$ cat config.mk
export PLATFORM = asap7
export DESIGN_NAME = hazard_ctrl
export DESIGN_NICKNAME = d
export VERILOG_FILES = /design/src/rtl/riscv_pkg.sv /design/src/rtl/hazard_ctrl_rs_use_decode.sv /design/src/rtl/hazard_ctrl.sv
export SDC_FILE = /design/constraint.sdc
export NUM_CORES = 1
export LEC_CHECK = 0
export BUFFER_PORTS_ARGS = -buffer_cell BUFx2_ASAP7_75t_R
export CORE_UTILIZATION = 49
export CORNER = TC
export DETAILED_ROUTE_END_ITERATION = 8
export GPL_TIMING_DRIVEN = 0
export PLACE_DENSITY = 0.84
export SLEW_MARGIN = 20
export SYNTH_ARGS = -nofsm -noshare
export SYNTH_HDL_FRONTEND = slang
export SYNTH_SLANG_ARGS = --single-unit
$ cat constraint.sdc
# times in ps, capacitances in fF
create_clock -name CLK -period 400 [get_ports CLK]
set_clock_uncertainty 15 [all_clocks]
set_input_delay 20 -clock CLK [delete_from_list [all_inputs] [get_ports CLK]]
set_output_delay 20 -clock CLK [all_outputs]
set_load 0.5 [all_outputs]
$ cat src/rtl/riscv_pkg.sv
// Shared RV32I decode constants and the hazard sequencer state encoding.
//   Opcode constants : the major opcodes (inst[6:0]) the sequencer needs to classify
//   NOP              : canonical ADDI x0,x0,0 that FD loads on a flush
//   hz_state_t       : hazard_ctrl FSM state encoding (also exported on ctrlState)
package riscv_pkg;

  localparam logic [6:0] R_TYPE             = 7'b0110011;
  localparam logic [6:0] I_TYPE_CALCUTATION = 7'b0010011;
  localparam logic [6:0] I_TYPE_JALR        = 7'b1100111;
  localparam logic [6:0] LOAD               = 7'b0000011;
  localparam logic [6:0] STORE              = 7'b0100011;
  localparam logic [6:0] B_TYPE             = 7'b1100011;
  localparam logic [6:0] J_TYPE             = 7'b1101111;
  localparam logic [6:0] LUI                = 7'b0110111;
  localparam logic [6:0] AUIPC              = 7'b0010111;

  localparam logic [31:0] NOP = 32'h0000_0013;

  typedef enum logic [1:0] {
    HZ_RUN   = 2'd0,
    HZ_STALL = 2'd1,
    HZ_FLUSH = 2'd2,
    HZ_WAIT  = 2'd3
  } hz_state_t;

endpackage

$ cat src/rtl/hazard_ctrl_rs_use_decode.sv
// rs_use_decode: classifies the decode-stage opcode by which source registers
// it actually reads, so a load-use match on an unused field never stalls.
//   idOpcode : in  7  FD inst[6:0]
//   use1     : out 1  instruction reads rs1
//   use2     : out 1  instruction reads rs2
// Purely combinational.
module rs_use_decode
  import riscv_pkg::*;
(
  input  logic [6:0] idOpcode,
  output logic       use1,
  output logic       use2
);

  always_comb begin
    use1 = 1'b0;
    use2 = 1'b0;
    case (idOpcode)
      R_TYPE, STORE, B_TYPE: begin
        use1 = 1'b1;
        use2 = 1'b1;
      end
      I_TYPE_CALCUTATION, I_TYPE_JALR, LOAD: begin
        use1 = 1'b1;
      end
      // JAL, LUI, AUIPC and anything unrecognised read no registers.
      default: ;
    endcase
  end

endmodule

$ cat src/rtl/hazard_ctrl.sv
// hazard_ctrl: pipeline sequencer for the PC and the fetch/decode register.
// Inserts load-use stalls, taken-branch flushes and I-fetch wait states.
//
// Parameters
//   LOAD_LAT       (1..7) stall cycles on a load-use hazard
//   BRANCH_PENALTY (1..3) total flush cycles on a taken branch/jump
// Ports
//   CLK, RSTn      clock (rising edge), async active-low reset
//   idOpcode/idRs1/idRs2       decode-stage instruction fields
//   exRd/exMemRead/exBranchTaken  EX-stage status
//   imemReady      I-memory data valid this cycle
//   pcWrite/instWrite          PC and FD register enables
//   fdFlush/deBubble           FD loads NOP / DE loads a bubble
//   ctrlState      current FSM state (debug)
//   stallCnt/flushCnt          performance counters, only with HAZARD_PERF_EN
//
// Optional feature: define HAZARD_PERF_EN to add the saturating stall/flush
// counters and their ports.
//
// state | meaning
// RUN   | normal issue; also evaluates branch / fetch-wait / load-use events
// STALL | holding PC and FD for the remaining load-use cycles
// FLUSH | discarding wrong-path fetches after a taken branch
// WAIT  | holding until I-memory returns data
module hazard_ctrl
  import riscv_pkg::*;
#(
  parameter int LOAD_LAT       = 1,
  parameter int BRANCH_PENALTY = 2
) (
  input  logic       CLK,
  input  logic       RSTn,
  input  logic [6:0] idOpcode,
  input  logic [4:0] idRs1,
  input  logic [4:0] idRs2,
  input  logic [4:0] exRd,
  input  logic       exMemRead,
  input  logic       exBranchTaken,
  input  logic       imemReady,
  output logic       pcWrite,
  output logic       instWrite,
  output logic       fdFlush,
  output logic       deBubble,
  output logic [1:0] ctrlState
`ifdef HAZARD_PERF_EN
  ,
  output logic [31:0] stallCnt,
  output logic [31:0] flushCnt
`endif
);

  if (LOAD_LAT < 1 || LOAD_LAT > 7) begin : g_bad_load_lat
    $error("hazard_ctrl: LOAD_LAT must be in 1..7");
  end
  if (BRANCH_PENALTY < 1 || BRANCH_PENALTY > 3) begin : g_bad_branch_penalty
    $error("hazard_ctrl: BRANCH_PENALTY must be in 1..3");
  end

  // The entry cycle itself is the first stall/flush cycle, so the counter
  // reloads with (cycles - 2) and the state exits on cnt==0.
  localparam logic [2:0] LL_RELOAD = (LOAD_LAT > 1) ? 3'(LOAD_LAT - 2) : 3'd0;
  localparam logic [2:0] BP_RELOAD = (BRANCH_PENALTY > 1) ? 3'(BRANCH_PENALTY - 2) : 3'd0;

  hz_state_t  state_q, state_d;
  logic [2:0] cnt_q, cnt_d;

  logic use1, use2;
  logic lu_haz;
  logic pc_write, inst_write, fd_flush, de_bubble;

  rs_use_decode u_rs_use_decode (
    .idOpcode (idOpcode),
    .use1     (use1),
    .use2     (use2)
  );

  assign lu_haz = exMemRead && (exRd != 5'd0) &&
                  ((use1 && (exRd == idRs1)) || (use2 && (exRd == idRs2)));

  always_comb begin
    state_d    = state_q;
    cnt_d      = cnt_q;
    pc_write   = 1'b1;
    inst_write = 1'b1;
    fd_flush   = 1'b0;
    de_bubble  = 1'b0;

    // A taken branch wins in every state, abandoning any stall or wait.
    if (exBranchTaken) begin
      fd_flush  = 1'b1;
      de_bubble = 1'b1;
      if (BRANCH_PENALTY > 1) begin
        state_d = HZ_FLUSH;
        cnt_d   = BP_RELOAD;
      end else begin
        state_d = HZ_RUN;
      end
    end else begin
      case (state_q)
        HZ_STALL: begin
          pc_write   = 1'b0;
          inst_write = 1'b0;
          de_bubble  = 1'b1;
          if (cnt_q == 3'd0) state_d = HZ_RUN;
          else               cnt_d   = cnt_q - 3'd1;
        end
        HZ_FLUSH: begin
          // FD holds wrong-path content, so load-use matches are meaningless here.
          fd_flush  = 1'b1;
          de_bubble = 1'b1;
          if (cnt_q == 3'd0) state_d = HZ_RUN;
          else               cnt_d   = cnt_q - 3'd1;
        end
        default: begin
          // RUN, and WAIT on the cycle imemReady returns, share the RUN rules.
          if (!imemReady) begin
            pc_write   = 1'b0;
            inst_write = 1'b0;
            de_bubble  = 1'b1;
            state_d    = HZ_WAIT;
          end else if (lu_haz) begin
            pc_write   = 1'b0;
            inst_write = 1'b0;
            de_bubble  = 1'b1;
            if (LOAD_LAT > 1) begin
              state_d = HZ_STALL;
              cnt_d   = LL_RELOAD;
            end else begin
              state_d = HZ_RUN;
            end
          end else begin
            state_d = HZ_RUN;
          end
        end
      endcase
    end
  end

  always_ff @(posedge CLK or negedge RSTn) begin
    if (!RSTn) begin
      state_q <= HZ_RUN;
      cnt_q   <= 3'd0;
    end else begin
      state_q <= state_d;
      cnt_q   <= cnt_d;
    end
  end

  // Outputs are combinational, so reset values are forced directly by RSTn.
  assign pcWrite   = RSTn & pc_write;
  assign instWrite = RSTn & inst_write;
  assign fdFlush   = ~RSTn | fd_flush;
  assign deBubble  = ~RSTn | de_bubble;
  assign ctrlState = state_q;

`ifdef HAZARD_PERF_EN
  logic [31:0] stall_cnt_q, flush_cnt_q;

  always_ff @(posedge CLK or negedge RSTn) begin
    if (!RSTn) begin
      stall_cnt_q <= 32'd0;
      flush_cnt_q <= 32'd0;
    end else begin
      if (!pcWrite && (stall_cnt_q != 32'hFFFF_FFFF)) stall_cnt_q <= stall_cnt_q + 32'd1;
      if (fdFlush && (flush_cnt_q != 32'hFFFF_FFFF))  flush_cnt_q <= flush_cnt_q + 32'd1;
    end
  end

  assign stallCnt = stall_cnt_q;
  assign flushCnt = flush_cnt_q;
`endif

endmodule

==> flow_metrics.py, run 1 <==
metrics = {
    "finish": {
        "layoutNonFillerInstCount": 143,
        "finish.utilization_pct": 75.2,
        "fin_nets": 141,
        "drive_gt1_share_pct": 56.6,
        "num_antenna_cells": 0,
        "fin_area_um2": 12.5,
        "synthToLayoutAreaGrowth_pct": 48.8,
    },
    "clock_tree": {
        "numCtsBuffers": 3,
        "cts_buffer_depth": 2,
        "holdBufCountCts": 4,
        "cts_setup_buffers": 0,
        "cts_tree": "built",
        "ctsResizeCount": 0,
        "clk_latency_ps": 38,
        "path_clk_slew_ps": 16,
        "htreeDepth": 1,
        "cts.sinks": 5,
        "cts.root.buffer_cell": "BUFx2",
    },
    "synth": {
        "syn_avg_cell_area_um2": 0.122,
        "syn-cell-area_um2": 8.40,
        "synth_seq_cells": 5,
        "yosys.area.top_type": "DFFASRHQNx1",
        "synth_top_area_share_pct": 22.6,
        "yosysSeqAreaShare_pct": 22.6,
        "synthArstFlopShare_pct": 100,
        "syn_inst": 69,
        "yosysWarnings": 1,
        "synthFlopType": "DFFASRHQNx1",
        "synth.top_cells.by_area": "DFFASRHQNx1 23%, XOR2x2 11%, INVx1 5.7%",
        "ys_types": 28,
        "synth_common_cells": "11 x INVx1, 6 x XOR2x2, 5 x DFFASRHQNx1, 5 x NAND2x1, 5 x NOR2x1",
        "synth_most_common_cell": "INVx1",
    },
    "grt": {
        "grt_max_degree": 8,
        "grtUsageTotal_pct": 7.57,
        "grt_pass1_wl_um": 329,
        "grt_pass1_vias": 828,
        "overflow": 0,
    },
    "floorplan": {
        "die_w_um": 6.14,
        "die-area_um2": 37.7,
        "initial_utilization_pct": 50.5,
        "core_area_um2": 16.6,
        "die_y_um": 6.14,
        "ios": 33,
        "rows": 15,
    },
    "power": {
        "p_leak_nw": 9.34,
        "irDropWorstVdd_mv": 1.61,
        "power.density_nw_per_um2": 4910,
    },
    "sta": {
        "setup_viol": 0,
        "fmax_ghz": 3.37,
        "slew_headroom_pct": 84.6,
        "fin_crit_ps": 297,
        "holdWs_ps": 1.54,
        "post-route-period-util_pct": 74.2,
        "setup-tns-final_ps": 0,
        "hold_viol": 0,
        "finalMaxSlewViolations": 0,
        "worst_pin_slew_ps": 49.4,
        "grt_setup_unrepaired": "no",
    },
    "route": {
        "drtPass1Iterations": 2,
        "wl_m3_um": 93,
        "ant_nets": 0,
        "wl_um": 192,
        "drc": 0,
        "wl_m2_um": 61,
        "vias": 741,
        "viasPerCell": 5.18,
        "first_iter_violations": 4,
        "wl_per_cell_um": 1.34,
        "m4_length_um": 17,
    },
    "worst_setup_path": {
        "cp.required_ps": 365,
        "critPathTopFamily": "buffers and inverters",
        "crit_buf_inv": 3,
        "crit_path_end_kind": "output pin",
        "cpMostUsedCell": "BUFx2",
        "r2r_cells": 5,
        "cp.depth": 6,
        "path_max_fanout": 7,
        "criticalPathCategory": "reg -> out",
        "worstPathCellList": "BUFx3 -> XOR2x2 -> NOR2x1 -> AO221x2 -> BUFx2 -> BUFx2",
        "crit_slowest_cell": "DFFASRHQNx1",
        "arrival_ps": 262,
        "crit_path_start_kind": "register",
        "crit_path_max_incr_delay_ps": 58,
    },
    "hold_path": {
        "min_path_cells": 3,
        "hp-class": "in -> reg",
    },
    "run_status": {
        "status": "completed",
    },
    "placed_design": {
        "gp_congestion": 0.487,
        "placed_cell_area_um2": 11.8,
        "dp.cells": 135,
        "post-dp-hpwl_um": 170,
        "port_buffers": 32,
    },
    "job": {
        "drv_cap": 0,
    },
}
-- layer usage --
metal / GRT usage (%) / part of all wire [%]
M2: 12.4 / 32
M3: 15.4 / 48
M4: 3.78 / 8.9
M5: 5.83 / 9.4
M6: 0 / 0
M7: 0 / 0
-- final cells by class --
cell class              instances  area (um2)
fillers                        97        4.13
repair buffers                 36        2.62
plain buffers                   3       0.248
clock buffers                   4       0.423
flip-flops and latches          5        1.90
well taps                      30       0.875
inverters                      12       0.539
tie cells                       5       0.219
multi-input cells              48        5.67
-- state kept, by name (all words and copies together), names as in the netlist --
signal and flops:
cnt_q 3, ctrlState 2
-- path summary, 6_finish.rpt --
path                                      to  slack [ps]          start
worst max-delay path                 pcWrite         103   ctrlState[1]
worst min-delay path                cnt_q[0]           2  exBranchTaken
worst max register to register      cnt_q[1]         165   ctrlState[1]
worst min register to register      cnt_q[2]          57       cnt_q[2]
max in group asynchronous           cnt_q[2]         337           RSTn
min in group asynchronous       ctrlState[1]          12           RSTn
-- tightest hold or removal path: stages --
cell and delay, ps:
BUFx2 13, BUFx2 22, NOR2x1 13
-- metrics by stage --
stage	setup WS, ps	power (mW)
after floorplan	173	0.0263
after global placement	150	0.0353
after detailed placement	148	0.0357
after CTS	105	0.0615
after global routing	93.8	0.0636
final	103	0.0614
-- cell families after synthesis --
family | share of synthesized area [%]
compound gates | 24.1
xor+xnor | 19.3
buf+inv | 9.38
flops | 22.6
other cells | 0.521
simple gates | 24.1
-- layout by cell type (no fill, tap or decap), drive strengths merged, types with 3 or more instances in the layout --
cell type,count
NOR2,5
NAND2,5
AO21,3
DFFASRHQN,5
TIEHI,5
BUF,43
XOR2,7
INV,12
AO221,3
OA21,3
XNOR2,3
OR3,3
-- where the power goes --
| group | internal, mW | leakage, nW | switching (mW) |
|---|---|---|---|
| clock | 0.0180 | 0.512 | 0.00723 |
| combinational | 0.0147 | 8.06 | 0.0111 |
| sequential | 0.0101 | 0.764 | 0.000194 |
(Power assumes the default switching activity.)
==> run 2, diff against run 1 <==
--- a/config.mk
+++ b/config.mk
@@ -6,11 +6,11 @@
 export NUM_CORES = 1
 export LEC_CHECK = 0
 export BUFFER_PORTS_ARGS = -buffer_cell BUFx2_ASAP7_75t_R
-export CORE_UTILIZATION = 49
+export CORE_UTILIZATION = 46
 export CORNER = TC
 export DETAILED_ROUTE_END_ITERATION = 8
 export GPL_TIMING_DRIVEN = 0
-export PLACE_DENSITY = 0.84
+export PLACE_DENSITY = 0.8
 export SLEW_MARGIN = 20
 export SYNTH_ARGS = -nofsm -noshare
 export SYNTH_HDL_FRONTEND = slang
==> constraint.sdc (replaced) <==
# times in ps, capacitances in fF
create_clock -name CLK -period 280 [get_ports CLK]
set_clock_uncertainty 15 [all_clocks]
set_input_delay 14 -clock CLK [delete_from_list [all_inputs] [get_ports CLK]]
set_output_delay 14 -clock CLK [all_outputs]
set_load 0.5 [all_outputs]
==> run 2 against run 1 <==
  * Clock power shrank 8%
  * Core utilization grew 0.64 points
  * Largest cell class unchanged
  * Cell count grew 4.2%
  * Register-to-register slack lost 130 ps
  * Clock-buffer cell count is the same
  * Largest power group unchanged
  * Total power grew 29%
  * Die area grew 4.4%
  * Sequential power grew 44%
==> flow_metrics.py, run 2 (synthesized netlist as in run 1, its figures left out) <==
metrics = {
    "run_status": {
        "status": "completed",
    },
    "floorplan": {
        "die_w_um": 6.27,
        "die-area_um2": 39.3,
        "rows": 15,
        "initial_utilization_pct": 49.2,
        "die_y_um": 6.27,
        "core_area_um2": 17.1,
        "ios": 33,
    },
    "placed_design": {
        "post-dp-hpwl_um": 162,
        "gp_congestion": 0.485,
        "port_buffers": 32,
        "place_ws_ps": 36.4,
    },
    "worst_setup_path": {
        "crit_buf_inv": 2,
        "critPathTopFamily": "flip-flops",
        "arrival_ps": 232,
        "crit_path_max_incr_delay_ps": 61,
        "cp.required_ps": 251,
        "crit_slowest_cell": "DFFASRHQNx1",
        "criticalPathCategory": "reg -> out",
        "crit_path_end_kind": "output pin",
        "crit_path_start_kind": "register",
        "worstPathCellList": "BUFx6f -> XOR2x2 -> AOI211x1 -> AO221x2 -> BUFx2",
        "path_max_fanout": 4,
        "cp.depth": 5,
        "r2r_cells": 6,
    },
    "clock_tree": {
        "numCtsBuffers": 3,
        "clk_latency_ps": 36,
        "cts.sinks": 5,
        "cts.root.buffer_cell": "BUFx2",
        "cts_buffer_depth": 2,
        "cts_tree": "built",
        "path_clk_slew_ps": 13,
        "htreeDepth": 1,
    },
    "sta": {
        "fmax_ghz": 3.83,
        "worst_pin_slew_ps": 50.7,
        "fin_crit_ps": 261,
        "setup-tns-final_ps": 0,
        "post-route-period-util_pct": 93.3,
        "worst_slack_ps": 18.7,
        "hold_viol": 0,
        "holdWs_ps": 6.40,
        "finalMaxSlewViolations": 0,
        "setup_viol": 0,
        "slew_headroom_pct": 84.2,
        "grt_setup_unrepaired": "no",
    },
    "grt": {
        "grtUsageTotal_pct": 6.51,
        "grt_max_degree": 7,
        "grt_pass1_vias": 830,
        "overflow": 0,
        "grt_pass1_wl_um": 334,
    },
    "finish": {
        "fin_nets": 147,
        "largest_reg_flops": 3,
        "top_register": "cnt_q",
        "num_antenna_cells": 0,
        "drive_gt1_share_pct": 58.8,
        "synthToLayoutAreaGrowth_pct": 54.0,
        "final_common_cell": "BUFx2",
        "mostFrequentLayoutCells": "42 x BUFx2, 11 x INVx1, 6 x BUFx3, 6 x XOR2x2",
    },
    "power": {
        "power.density_nw_per_um2": 6120,
        "p_clk_share_pct": 29.5,
        "irDropWorstVdd_mv": 2.08,
        "p_leak_nw": 9.96,
        "switchingPower_uw": 26.2,
        "seqPwrFrac_pct": 18.7,
        "power_frac_comb_pct": 51.8,
        "p_int_uw": 52.9,
        "p_sw_share_pct": 33.1,
    },
    "route": {
        "viasPerCell": 5.53,
        "drc": 0,
        "wl_per_cell_um": 1.32,
        "drtPass1Iterations": 2,
        "ant_nets": 0,
        "wl_um": 197,
        "first_iter_violations": 1,
        "vias": 824,
    },
    "job": {
        "drv_cap": 0,
    },
    "hold_path": {
        "min_path_cells": 3,
        "hp-class": "in -> reg",
    },
}
## run 2: worst reg2reg max path: stages (launching register included)
cell and delay (ps):
DFFASRHQNx1 61, BUFx6f 24, XOR2x2 40, BUFx3 22, AND3x1 28, AO21x1 22
AND2x2 20
## run 2: worst paths after layout
check,startpoint,endpoint,slack [ps]
hold reg to reg,cnt_q[2],cnt_q[2],56
max in group asynchronous,RSTn,cnt_q[1],223
setup reg to reg,ctrlState[0],cnt_q[1],31
hold / removal,exBranchTaken,ctrlState[1],6
min in group asynchronous,RSTn,ctrlState[0],8
setup / recovery,ctrlState[0],pcWrite,19
## run 2: stage by stage
stage               std cells  util [%]  instance area (um2)  power, mW
floorplan                  73         -                 8.57     0.0375
global placement          135      69.1                 11.8     0.0505
detailed placement        135      69.1                 11.8     0.0509
CTS                       148      74.9                 12.8     0.0779
global route              149      75.8                 12.9     0.0818
finish                    149      75.8                 12.9     0.0792
## run 2: per-layer routing
metal	wire, um	track usage (%)	vias to the layer above
M7	0	0	-
M6	0	0	0
M5	18	4.64	0
M4	22	3.09	21
M3	93	12.6	61
M2	63	11.8	419
M1	-	-	323
## run 2: what timing repair did
action	4_1_cts	5_1_grt
cloned	0	0
hold endpoints to repair	8	0
pin swaps	1	3
setup buffers	3	2
hold buffers	6	0
setup endpoints to repair	1	1
resized for setup	0	1
## run 2: final cells by class
type / instances / area (um2)
buffer: 2 / 0.233
inverter: 12 / 0.539
tie: 5 / 0.219
sequential: 5 / 1.90
multi-input combinational: 48 / 5.67
timing repair buffer: 43 / 3.21
clock buffer: 4 / 0.292
tap: 30 / 0.875
fill: 79 / 4.13
## run 2: power groups by stage
stage | logic [mW] | registers [mW] | clock network (mW)
after floorplan | 0.0226 | 0.0149 | 0
after global placement | 0.0356 | 0.0149 | 0
after detailed placement | 0.0360 | 0.0149 | 0
after CTS | 0.0401 | 0.0147 | 0.0231
after global routing | 0.0428 | 0.0148 | 0.0242
final | 0.0410 | 0.0148 | 0.0234
==> run 3, diff against run 2 <==
--- a/config.mk
+++ b/config.mk
@@ -5,12 +5,12 @@
 export SDC_FILE = /design/constraint.sdc
 export NUM_CORES = 1
 export LEC_CHECK = 0
+export ABC_AREA = 1
 export BUFFER_PORTS_ARGS = -buffer_cell BUFx2_ASAP7_75t_R
-export CORE_UTILIZATION = 46
+export CORE_UTILIZATION = 29
 export CORNER = TC
 export DETAILED_ROUTE_END_ITERATION = 8
 export GPL_TIMING_DRIVEN = 0
-export PLACE_DENSITY = 0.8
 export SLEW_MARGIN = 20
 export SYNTH_ARGS = -nofsm -noshare
 export SYNTH_HDL_FRONTEND = slang
==> run 3 against run 2 <==
  * Final area grew 6.2%
  * Critical path type unchanged
  * Combinational power fell by 1%
  * Area after synthesis up 10%
  * Clock-buffer cell count unchanged
  * Fmax fell by 2.0%
  * Die area grew 49%
  * First-iteration DRC count rose to 6.0 times the previous value
  * Sequential cell count unchanged
  * Setup slack lost 5.4 ps
  * Global-route usage decreased by 2.3 points
  * Synthesized cell count up 13%
  * Largest cell class unchanged
  * Total power is 2.0% higher
==> flow_metrics.py, run 3 <==
metrics = {
    "run_status": {
        "status": "completed",
    },
    "grt": {
        "grt-busiest-layer": "M2",
        "grt_pass1_wl_um": 308,
        "overflow": 0,
        "gr-usage-m3_pct": 6.96,
        "use_m2_pct": 9.24,
        "grt_max_degree": 7,
        "grtUsageTotal_pct": 4.18,
        "grt_pass1_vias": 767,
        "grt_use_m4_pct": 1.63,
    },
    "power": {
        "p_leak_nw": 9.27,
        "irDropWorstVdd_mv": 1.91,
        "p_clk_share_pct": 28.4,
        "power_frac_comb_pct": 50.1,
        "p_sw_share_pct": 37.2,
        "switchingPower_uw": 30.1,
        "p_int_uw": 50.7,
        "seqPwrFrac_pct": 21.5,
        "power_uw": 80.8,
        "power.density_nw_per_um2": 5880,
    },
    "sta": {
        "fin_crit_ps": 267,
        "post-route-period-util_pct": 95.3,
        "finalMaxSlewViolations": 0,
        "setup_viol": 0,
        "holdWs_ps": 8.34,
        "grt_setup_unrepaired": "no",
        "setup-tns-final_ps": 0,
        "hold_viol": 0,
        "fmax_ghz": 3.75,
        "slew_headroom_pct": 83.9,
        "worst_pin_slew_ps": 51.5,
        "worst_slack_ps": 13.3,
    },
    "finish": {
        "seqCellArea_um2": 1.90,
        "final_common_cell": "BUFx2",
        "fin_nets": 153,
        "fillCellCount": 177,
        "num_antenna_cells": 0,
        "synthToLayoutAreaGrowth_pct": 48.6,
        "top_register": "cnt_q",
        "finish.utilization_pct": 45.3,
        "fin_area_um2": 13.7,
        "largest_reg_flops": 3,
        "multi_input_area_um2": 6.52,
        "mostFrequentLayoutCells": "43 x BUFx2, 15 x INVx1, 12 x NAND2x1, 9 x NOR2x1, 8 x XNOR2x2",
        "drive_gt1_share_pct": 48.8,
        "layoutNonFillerInstCount": 165,
    },
    "synth": {
        "synthArstFlopShare_pct": 100,
        "yosys.area.top_type": "DFFASRHQNx1",
        "synth.top_cells.by_area": "DFFASRHQNx1 21%, XNOR2x2 14%, NAND2x1 11%",
        "ys_types": 25,
        "syn_inst": 78,
        "syn_avg_cell_area_um2": 0.119,
        "synth_common_cells": "15 x INVx1, 12 x NAND2x1, 9 x NOR2x1",
        "synth_seq_cells": 5,
        "syn-cell-area_um2": 9.24,
        "synth_top_area_share_pct": 20.5,
        "yosysSeqAreaShare_pct": 20.5,
        "synth_most_common_cell": "INVx1",
        "synthFlopType": "DFFASRHQNx1",
        "yosysWarnings": 1,
    },
    "floorplan": {
        "die-area_um2": 58.4,
        "initial_utilization_pct": 30.5,
        "ios": 33,
        "core_area_um2": 30.3,
        "rows": 20,
        "die_y_um": 7.65,
        "die_w_um": 7.65,
    },
    "route": {
        "first_iter_violations": 6,
        "viasPerCell": 4.57,
        "vias": 754,
        "drc": 0,
        "ant_nets": 0,
        "wl_um": 182,
        "wl_per_cell_um": 1.10,
        "drtPass1Iterations": 2,
    },
    "worst_setup_path": {
        "r2r-start": "ctrlState[0]",
        "crit_start": "ctrlState[0]",
        "cp-endpoint": "pcWrite",
        "reg2reg_slack_ps": 45,
        "crit_path_end_kind": "output pin",
        "worst_r2r_endpoint": "cnt_q[1]",
        "crit_path_start_kind": "register",
        "path_max_fanout": 3,
        "r2r_cells": 6,
        "criticalPathCategory": "reg -> out",
        "arrival_ps": 238,
        "cp.required_ps": 251,
    },
    "placed_design": {
        "port_buffers": 32,
        "post-dp-hpwl_um": 158,
        "placed_cell_area_um2": 12.9,
        "dp.cells": 154,
        "place_ws_ps": 32.6,
        "gp_congestion": 0.478,
    },
    "clock_tree": {
        "cts.sinks": 5,
        "cts_buffer_depth": 2,
        "numCtsBuffers": 3,
        "clk_latency_ps": 36,
        "cts.root.buffer_cell": "BUFx2",
        "cts_tree": "built",
        "ctsResizeCount": 0,
        "path_clk_slew_ps": 12,
        "htreeDepth": 1,
    },
    "hold_path": {
        "hp-class": "in -> reg",
    },
    "job": {
        "drv_cap": 0,
    },
}
run 3: cell families after synthesis:
group	share of synthesized area, %
xor+xnor	19.4
other cells	0.473
flops	20.5
simple gates	39.9
compound gates	11.2
buf+inv	8.52
run 3: power groups by stage:
stage | Combinational, mW | Sequential, mW | Clock (mW)
CTS | 0.0408 | 0.0174 | 0.0234
global route | 0.0425 | 0.0176 | 0.0245
detailed placement | 0.0381 | 0.0177 | 0
global placement | 0.0379 | 0.0176 | 0
floorplan | 0.0253 | 0.0175 | 0
finish | 0.0405 | 0.0174 | 0.0229
run 3: worst max-delay path, stage by stage (launching register included):
cell and delay, ps:
DFFASRHQNx1 69, XNOR2x1 32, AND3x1 35, INVx1 13, OAI21x1 16, BUFx2 20, BUFx2 16
run 3: worst min-delay path by stage:
stage                             start        to  cells after the start
after detailed placement           RSTn  cnt_q[0]                      1
after global routing      exBranchTaken  cnt_q[0]                      4
final                     exBranchTaken  cnt_q[0]                      4
after CTS                 exBranchTaken  cnt_q[0]                      4
after global placement             RSTn  cnt_q[0]                      1
after floorplan                    RSTn  cnt_q[0]                      0
run 3: layout make-up:
cell class	instances	area share [%]
Buffer	1	0.531
Clock buffer	4	2.12
Inverter	16	5.20
Multi-Input combinational cell	55	47.5
Sequential cell	5	13.8
Tap cell	40	8.49
Tie cell	5	1.59
Timing Repair Buffer	39	20.8
run 3: repair_timing:
action                                  CTS  global route
setup buffers                             1             0
endpoints found under the setup margin    1             0
hold endpoints to repair                  8             0
hold buffers                              6             0
run 3: metal layers:
| metal | share of wire, % | wire, um | vias to the layer above |
|---|---|---|---|
| M7 | 0 | 0 | - |
| M6 | 0 | 0 | 0 |
| M5 | 7.7 | 14 | 0 |
| M4 | 8.8 | 16 | 19 |
| M3 | 38 | 70 | 40 |
| M2 | 43 | 79 | 370 |
| M1 | - | - | 325 |
